## src/rtl/player_anim_pkg.sv

```systemverilog
// Shared types and default sheet layout constants for the player sprite animation path.
package player_anim_pkg;

    typedef enum logic [1:0] {
        ANIM_IDLE = 2'd0,
        ANIM_RUN  = 2'd1,
        ANIM_JUMP = 2'd2
    } anim_state_t;

    // Sheet layout: 24 x 45 words per frame, left sheet follows the right one.
    localparam int unsigned DEFAULT_FRAME_WORDS = 32'd1080;
    localparam int unsigned DEFAULT_RIGHT_BASE  = 32'd0;
    localparam int unsigned DEFAULT_LEFT_BASE   = 32'd20736;

    function automatic logic [31:0] frame_word_base(
        input logic [31:0] dir_base,
        input logic [31:0] seq_base,
        input logic [2:0]  frame,
        input logic [31:0] frame_words
    );
        return dir_base + ((seq_base + {29'd0, frame}) * frame_words);
    endfunction

endpackage

```

## src/rtl/player_anim_sequencer_tick_divider.sv

```systemverilog
// Tick counter that paces animation frames; hold has priority over clear.
module anim_tick_divider #(
    parameter int unsigned TICKS = 32'd6
) (
    input  logic clk,
    input  logic reset,
    input  logic clear,
    input  logic hold,
    output logic terminal
);

    localparam int unsigned CW = (TICKS > 32'd1) ? $clog2(TICKS) : 32'd1;
    localparam logic [CW-1:0] LAST = CW'(TICKS - 32'd1);

    logic [CW-1:0] count_r;

    // Count ticks, wrapping to zero on the terminal tick.
    always_ff @(posedge clk) begin
        if (reset) begin
            count_r <= '0;
        end else if (hold) begin
            count_r <= count_r;
        end else if (clear || terminal) begin
            count_r <= '0;
        end else begin
            count_r <= count_r + CW'(1);
        end
    end

    assign terminal = (count_r == LAST);

endmodule

```

## src/rtl/player_anim_sequencer.sv

```systemverilog
// Player sprite animation sequencer: motion FSM, frame stepping and the
// word base handed to the sprite address generator.
module player_anim_sequencer
    import player_anim_pkg::*;
#(
    parameter int unsigned FRAME_WORDS     = DEFAULT_FRAME_WORDS,
    parameter int unsigned RIGHT_BASE      = DEFAULT_RIGHT_BASE,
    parameter int unsigned LEFT_BASE       = DEFAULT_LEFT_BASE,
    parameter int unsigned IDLE_BASE       = 32'd0,
    parameter int unsigned RUN_BASE        = 32'd1,
    parameter int unsigned RUN_FRAMES      = 32'd6,
    parameter int unsigned JUMP_BASE       = 32'd7,
    parameter int unsigned JUMP_FRAMES     = 32'd4,
    parameter int unsigned TICKS_PER_FRAME = 32'd6
) (
    input  logic        frame_Clk,
    input  logic        Reset,
    input  logic        playerDirection,
    input  logic        moveReq,
    input  logic        airborne,
    input  logic        freeze,
    output logic [31:0] animationOffset,
    output logic [1:0]  animState,
    output logic [2:0]  frameIndex,
    output logic        frameStrobe
);

    anim_state_t state_r;
    anim_state_t next_state_s;
    anim_state_t target_s;
    logic [2:0]  frame_r;
    logic [2:0]  next_frame_s;
    logic [2:0]  last_frame_s;
    logic        dir_r;
    logic        next_dir_s;
    logic        strobe_r;
    logic        next_strobe_s;
    logic        change_s;
    logic        tick_clear_s;
    logic        terminal_s;
    logic [31:0] seq_base_s;
    logic [31:0] dir_base_s;

    // Target state from the motion inputs: airborne beats horizontal motion.
    always_comb begin
        target_s = ANIM_IDLE;
        if (airborne) begin
            target_s = ANIM_JUMP;
        end else if (moveReq) begin
            target_s = ANIM_RUN;
        end else begin
            target_s = ANIM_IDLE;
        end
    end

    assign change_s     = (target_s != state_r);
    assign tick_clear_s = change_s || (state_r == ANIM_IDLE);

    anim_tick_divider #(
        .TICKS (TICKS_PER_FRAME)
    ) u_tick (
        .clk      (frame_Clk),
        .reset    (Reset),
        .clear    (tick_clear_s),
        .hold     (freeze),
        .terminal (terminal_s)
    );

    // Last frame index of the sequence currently playing.
    always_comb begin
        case (state_r)
            ANIM_RUN:  last_frame_s = 3'(RUN_FRAMES - 32'd1);
            ANIM_JUMP: last_frame_s = 3'(JUMP_FRAMES - 32'd1);
            default:   last_frame_s = 3'd0;
        endcase
    end

    // Next-state and frame stepping; a state change wins over a terminal tick.
    always_comb begin
        next_state_s  = state_r;
        next_frame_s  = frame_r;
        next_dir_s    = dir_r;
        next_strobe_s = 1'b0;
        if (freeze) begin
            next_strobe_s = 1'b0;
        end else begin
            next_dir_s = playerDirection;
            if (change_s) begin
                next_state_s = target_s;
                next_frame_s = 3'd0;
            end else begin
                case (state_r)
                    ANIM_RUN, ANIM_JUMP: begin
                        if (terminal_s) begin
                            next_frame_s  = (frame_r == last_frame_s) ? 3'd0 : frame_r + 3'd1;
                            next_strobe_s = 1'b1;
                        end else begin
                            next_frame_s  = frame_r;
                        end
                    end
                    ANIM_IDLE: next_frame_s = 3'd0;
                    default: begin
                        next_state_s = ANIM_IDLE;
                        next_frame_s = 3'd0;
                    end
                endcase
            end
        end
    end

    // State, frame, direction and strobe registers.
    always_ff @(posedge frame_Clk) begin
        if (Reset) begin
            state_r  <= ANIM_IDLE;
            frame_r  <= 3'd0;
            dir_r    <= 1'b0;
            strobe_r <= 1'b0;
        end else begin
            state_r  <= next_state_s;
            frame_r  <= next_frame_s;
            dir_r    <= next_dir_s;
            strobe_r <= next_strobe_s;
        end
    end

    // Output decode of the registered state.
    always_comb begin
        case (state_r)
            ANIM_RUN:  seq_base_s = 32'(RUN_BASE);
            ANIM_JUMP: seq_base_s = 32'(JUMP_BASE);
            default:   seq_base_s = 32'(IDLE_BASE);
        endcase
        if (dir_r) begin
            dir_base_s = 32'(LEFT_BASE);
        end else begin
            dir_base_s = 32'(RIGHT_BASE);
        end
        animationOffset = frame_word_base(dir_base_s, seq_base_s, frame_r, 32'(FRAME_WORDS));
        animState       = state_r;
        frameIndex      = frame_r;
        frameStrobe     = strobe_r;
    end

endmodule

```

## config.mk

```make
export PLATFORM = asap7
export DESIGN_NAME = player_anim_sequencer
export DESIGN_NICKNAME = d
export VERILOG_FILES = /design/src/rtl/player_anim_pkg.sv /design/src/rtl/player_anim_sequencer_tick_divider.sv /design/src/rtl/player_anim_sequencer.sv
export SDC_FILE = /design/constraint.sdc
export NUM_CORES = 1
export LEC_CHECK = 0
export BUFFER_PORTS_ARGS = -buffer_cell BUFx2_ASAP7_75t_R
export CAP_MARGIN = 40
export CORE_ASPECT_RATIO = 1.5
export CORE_MARGIN = 0.5
export CORE_UTILIZATION = 40
export CORNER = BC
export CTS_CLUSTER_SIZE = 25
export DETAILED_ROUTE_END_ITERATION = 10
export PLACE_DENSITY = 0.74
export SLEW_MARGIN = 20
export SYNTH_ARGS = -nofsm -noshare
export SYNTH_HDL_FRONTEND = slang
export SYNTH_SLANG_ARGS = --single-unit
```

## constraint.sdc

```tcl
# times in ps, capacitances in fF
create_clock -name frame_Clk -period 430 [get_ports frame_Clk]
set_clock_uncertainty 5 [all_clocks]
set_input_delay 107.5 -clock frame_Clk [delete_from_list [all_inputs] [get_ports frame_Clk]]
set_output_delay 107.5 -clock frame_Clk [all_outputs]
set_load 2 [all_outputs]
```

==> results.cfg, run 1 <==
[outcome]
outcome = complete, no violations

[global_route]
grt_max_degree = 11
gr-total-overflow = 0
grt_pass1_vias = 1078
grt_use_total = 0.06810
grt_first_pass_wirelength_um = 441

[synthesis]
syn_inst = 133
synth-seq-cells = 10
yosys.area.top_type = DFFHQNx1
syn_avg_cell_area_um2 = 0.1111
synth_area_um2 = 14.77
yosysTopAreaCellShare = 0.1974
yosysSeqAreaShare = 0.1974
synthArstFlopShare = 0
synth_warnings = 1
ys.flop_type = DFFHQNx1
synth_area_leaders = DFFHQNx1 (20%), BUFx2 (10%), XNOR2x2 (9.8%)
synth.distinct_cells = 30

[layout]
multi_input_comb_area_um2 = 9.010
antenna_cells = 0
nNetsFinal = 163
final_common_cell = BUFx2
area_delta_synth_final_pct = 16.48
layout_common_cells = BUFx2 (27), TIELOx1 (19), INVx1 (11), AND3x1 (11)
layout-drive-gt1-share = 0.4194
fillCellCount = 211
sequential_cell_area_um2 = 2.931

[placement]
place_ws_ps = 39.80
hpwl_um = 226.2
place_congestion = 0.5038
portBuffers = 24

[floorplan]
die_area_um2 = 50.32
ios = 44
die_h_um = 8.442
die_w_um = 5.961
start_util = 0.4123
rows = 27
coreArea_um2 = 35.82

[sta]
tightest_slew_ps = 62.26
timing.final.crit_share = 0.9713
rsz0062_at_grt = false
setup_tns_ps = 0
fmax_mhz = 2394
final-setup-viol-count = 0
finalHoldViolCount = 0
report.final.slew_viol_count = 0
fin_ws_ps = 12.34
relSlewSlack = 0.8054
layout_min_cycle_time_ps = 417.7

[worst_setup_path]
crit_required_ps = 318
r2r_start = animState[0]
reg2reg_to = frameIndex[0]
critical_path_class = flop to output port
crit_fanout = 8
endpoint_kind = output port
ff2ff_path_depth = 5
startpoint_type = flop
cp.arrival_ps = 305
r2r_slack_ps = 254

[power]
power_uw = 96.99
power_density_mw_per_mm2 = 5637
p_leak_nw = 10.68
ir_drop_mv = 1.631

[clocking]
h-tree-depth = 1
numCtsBuffers = 3
clk_pin_slew_ps = 15
cts-root-buf = BUFx2
hold_buffers = 0
clock_latency_ps = 30
clk_path_buf_depth = 2
cts_tree = done
clock_sinks = 10

[worst_hold_path]
hold-path-cell-count = 2
hold_class = flop to flop
hold_path_end = u_tick.count_r[1]
hp-start = u_tick.count_r[1]

[route]
drt-pass1-iter-count = 2
drc_errors = 0
via_per_inst = 5.206
antenna_left = 0
wl_per_cell_um = 1.268
vias = 1088
drt_iter0_drc = 6
routed_wl_um = 265

[run]
max_cap_viol_count = 0
-- worst max-delay path, stage by stage, from the launching register on --
cell and delay (ps):
DFFHQNx1 63, XOR2x2 31, NAND2x1 11, FAx1 20, XNOR2x1 23, OR3x1 28, AND2x2 23, OR4x1 31
OA211x2 28, BUFx2 16
-- metrics by stage --
stage | cells | utilization | hold slack (ps) | cell area (um2)
6_report | 209 | 0.4803 | 54.15 | 17.20
5_1_grt | 209 | 0.4803 | 57.06 | 17.20
4_1_cts | 209 | 0.4799 | 53.71 | 17.19
3_5_place_dp | 205 | 0.4705 | 53.00 | 16.85
3_3_place_gp | 205 | 0.4705 | 51.84 | 16.85
2_1_floorplan | 151 | - | 50.13 | 15.56
-- power by group --
group / switching (mW) / internal, mW / leakage [nW]
Sequential: 0.00183 / 0.0361 / 1.68
Combinational: 0.0160 / 0.0149 / 8.79
Clock: 0.0132 / 0.0149 / 0.217
Total: 0.0311 / 0.0659 / 10.7
-- synth_stat cells (2+ instances only) --
cell type,instances
OA211x2,3
AND3x1,11
OR4x1,4
AO21x1,7
AND2x2,5
OR2x2,4
DFFHQNx1,10
INVx1,11
OA21x2,6
NAND2x1,8
XOR2x2,2
NOR2x1,8
BUFx6f,4
BUFx2,21
OAI21x1,2
INVx3,2
XNOR2x2,9
OR3x1,4
-- state kept, by name, summed over array words and instances, names as in the netlist --
register and count:
animState 2, frameIndex 3, u_tick.count_r 3, frameStrobe 1, dir_r 1
-- what timing repair did --
action / in CTS / in global routing
resized for setup: 0 / 1
endpoints found under the setup margin: 0 / 2
setup buffers: 0 / 0
-- layout make-up --
cell class,instances,area share
repair buffers,25,0.1068
well taps,54,0.09153
clock buffers,4,0.01949
inverters,14,0.03983
flip-flops and latches,10,0.1703
tie cells,19,0.04831
multi-input cells,83,0.5237
-- cell families after synthesis --
kind of cell | count (synthesis) | share of synthesized area
compound gates | 22 | 0.1649
buf+inv | 39 | 0.1895
flops | 10 | 0.1974
fa+ha+maj | 1 | 0.01382
xor+xnor | 12 | 0.1313
simple gates | 48 | 0.3001
other cells | 1 | 0.002962
-- worst max-delay path by stage --
stage	start	end	slack (ps)	cells after the start
detailed placement	animState[1]	animationOffset[9]	40	9
global route	animState[0]	animationOffset[9]	4	9
global placement	animState[1]	animationOffset[9]	43	9
finish	animState[0]	animationOffset[9]	12	9
floorplan	animState[1]	animationOffset[8]	23	8
CTS	animState[1]	animationOffset[9]	4	9
-- routing by layer --
metal,up-vias,global-route usage,routed length (um)
M1,439,-,-
M4,28,0.01718,19
M6,0,0,0
M7,-,0,0
M3,72,0.1480,140
M5,0,0.03581,20
M2,549,0.1266,85
(Power assumes the default switching activity.)
==> run 2: changes to the inputs <==
--- a/config.mk
+++ b/config.mk
@@ -8,7 +8,7 @@
 export BUFFER_PORTS_ARGS = -buffer_cell BUFx2_ASAP7_75t_R
 export CAP_MARGIN = 40
 export CORE_ASPECT_RATIO = 1.5
-export CORE_MARGIN = 0.5
+export CORE_MARGIN = 1
 export CORE_UTILIZATION = 40
 export CORNER = BC
 export CTS_CLUSTER_SIZE = 25
==> run 2 against run 1 <==
Against the previous run: non-clock buffer count stayed put; routed wire length is 7.2% higher; largest cell class unchanged; via count is 2.0% lower; clock power hardly changed; worst setup slack better by 0.50 ps.
==> results.cfg, run 2 (synthesized netlist as in run 1, its figures left out) <==
[sta]
timing.final.crit_share = 0.9701
layout_min_cycle_time_ps = 417.2
fmax_mhz = 2397
final-setup-viol-count = 0
tightest_slew_ps = 61.46
relSlewSlack = 0.8079
rsz0062_at_grt = false
finalHoldViolCount = 0
setup_tns_ps = 0
report.final.slew_viol_count = 0

[worst_setup_path]
cp-startpoint = animState[0]
crit_fanout = 8
critical_path_class = flop to output port
crit_required_ps = 318
r2r_start = animState[0]
startpoint_type = flop
path_cells = XOR2x2 -> NAND2x1 -> FAx1 -> XNOR2x1 -> OR3x1 -> AND2x2 -> OR4x1 -> OA211x2 -> BUFx2
slowest_stage = DFFHQNx1
endpoint_kind = output port
cp_slowest_stage_delay_ps = 63
cp.arrival_ps = 305

[power]
power_density_mw_per_mm2 = 5628
power.share.clock = 0.289
p_leak_nw = 10.68
p_sw_uw = 30.89
swShare = 0.3190
ir_drop_mv = 1.486
p_int_uw = 65.92
power_frac_seq = 0.391
power.combinational.fraction = 0.319
power_uw = 96.82

[clocking]
clk_path_buf_depth = 2
hold_buffers = 0
ctsResizeCount = 0
clock_sinks = 10
cts-root-buf = BUFx2
cts_tree = done
clock_latency_ps = 30
clk_pin_slew_ps = 16
postCtsSetupBuffers = 0
numCtsBuffers = 3
h-tree-depth = 1

[worst_hold_path]
hold_class = flop to flop
hp-start = u_tick.count_r[1]

[run]
max_cap_viol_count = 0

[floorplan]
start_util = 0.4123
die_h_um = 9.442
die_area_um2 = 65.73
die_w_um = 6.961
ios = 44
coreArea_um2 = 35.82
rows = 27

[route]
drt_iter0_drc = 6
routed_wl_um = 284
vias = 1066
wl_per_cell_um = 1.359
via_per_inst = 5.100
drt-pass1-iter-count = 2
antenna_left = 0
drc_errors = 0

[global_route]
grt_pass1_vias = 1098
grt_use_total = 0.05375
grt_first_pass_wirelength_um = 462
gr-total-overflow = 0
grt_max_degree = 11

[layout]
layout_common_cells = BUFx2 (27), TIELOx1 (19), INVx1 (11), AND3x1 (11)
antenna_cells = 0
layout-drive-gt1-share = 0.4194
fin_cells = 209
final_area_um2 = 17.20
sequential_cell_area_um2 = 2.931
nNetsFinal = 163
final_common_cell = BUFx2
area_delta_synth_final_pct = 16.48
multi_input_comb_area_um2 = 9.010
fillCellCount = 213

[placement]
portBuffers = 24
placed_area_um2 = 16.85
place_congestion = 0.5046
hpwl_um = 246.3
placed_cells = 205

[outcome]
outcome = complete, no violations
==> run 2: power groups by stage <==
stage | Clock [mW] | Sequential (mW) | Combinational, mW
2_1_floorplan | 0 | 0.0380 | 0.0291
3_3_place_gp | 0 | 0.0390 | 0.0306
3_5_place_dp | 0 | 0.0390 | 0.0309
4_1_cts | 0.0281 | 0.0378 | 0.0310
5_1_grt | 0.0293 | 0.0380 | 0.0324
6_report | 0.0280 | 0.0379 | 0.0309
==> run 2: cell type report <==
| cell class | count | share of cell area |
|---|---|---|
| multi-input combinational | 83 | 0.5237 |
| sequential | 10 | 0.1703 |
| clock buffer | 4 | 0.01949 |
| tie | 19 | 0.04831 |
| tap | 54 | 0.09153 |
| inverter | 14 | 0.03983 |
| timing repair buffer | 25 | 0.1068 |
==> run 2: worst paths after layout <==
path	endpoint	cells past startpoint	slack (ps)
min	u_tick.count_r[1]	2	54
min reg2reg	u_tick.count_r[1]	2	54
max reg2reg	frameIndex[1]	5	254
max	animationOffset[9]	9	13
==> run 2: critical path: cells and delay by family (launching register included) <==
family / cells / cell delay (ps)
simple gates: 4 / 93
flops: 1 / 63
xor+xnor: 2 / 54
compound gates: 1 / 27
fa+ha+maj: 1 / 20
buf+inv: 1 / 16
==> run 2: per-stage QoR <==
step | worst slack (ps) | hold WS (ps) | utilization
2_1_floorplan | 22.95 | 50.13 | -
6_report | 12.84 | 53.70 | 0.4803
3_5_place_dp | 39.65 | 52.69 | 0.4705
3_3_place_gp | 42.87 | 51.89 | 0.4705
5_1_grt | 3.561 | 56.09 | 0.4803
4_1_cts | 4.812 | 53.25 | 0.4799
==> run 2: routing by layer <==
metal	up-vias	track usage	wire length (um)	part of all wire
M1	439	-	-	-
M2	535	0.09719	96	0.34
M3	69	0.1183	151	0.53
M4	23	0.01686	20	0.070
M5	0	0.02748	15	0.053
M6	0	0	0	0
M7	-	0	0	0
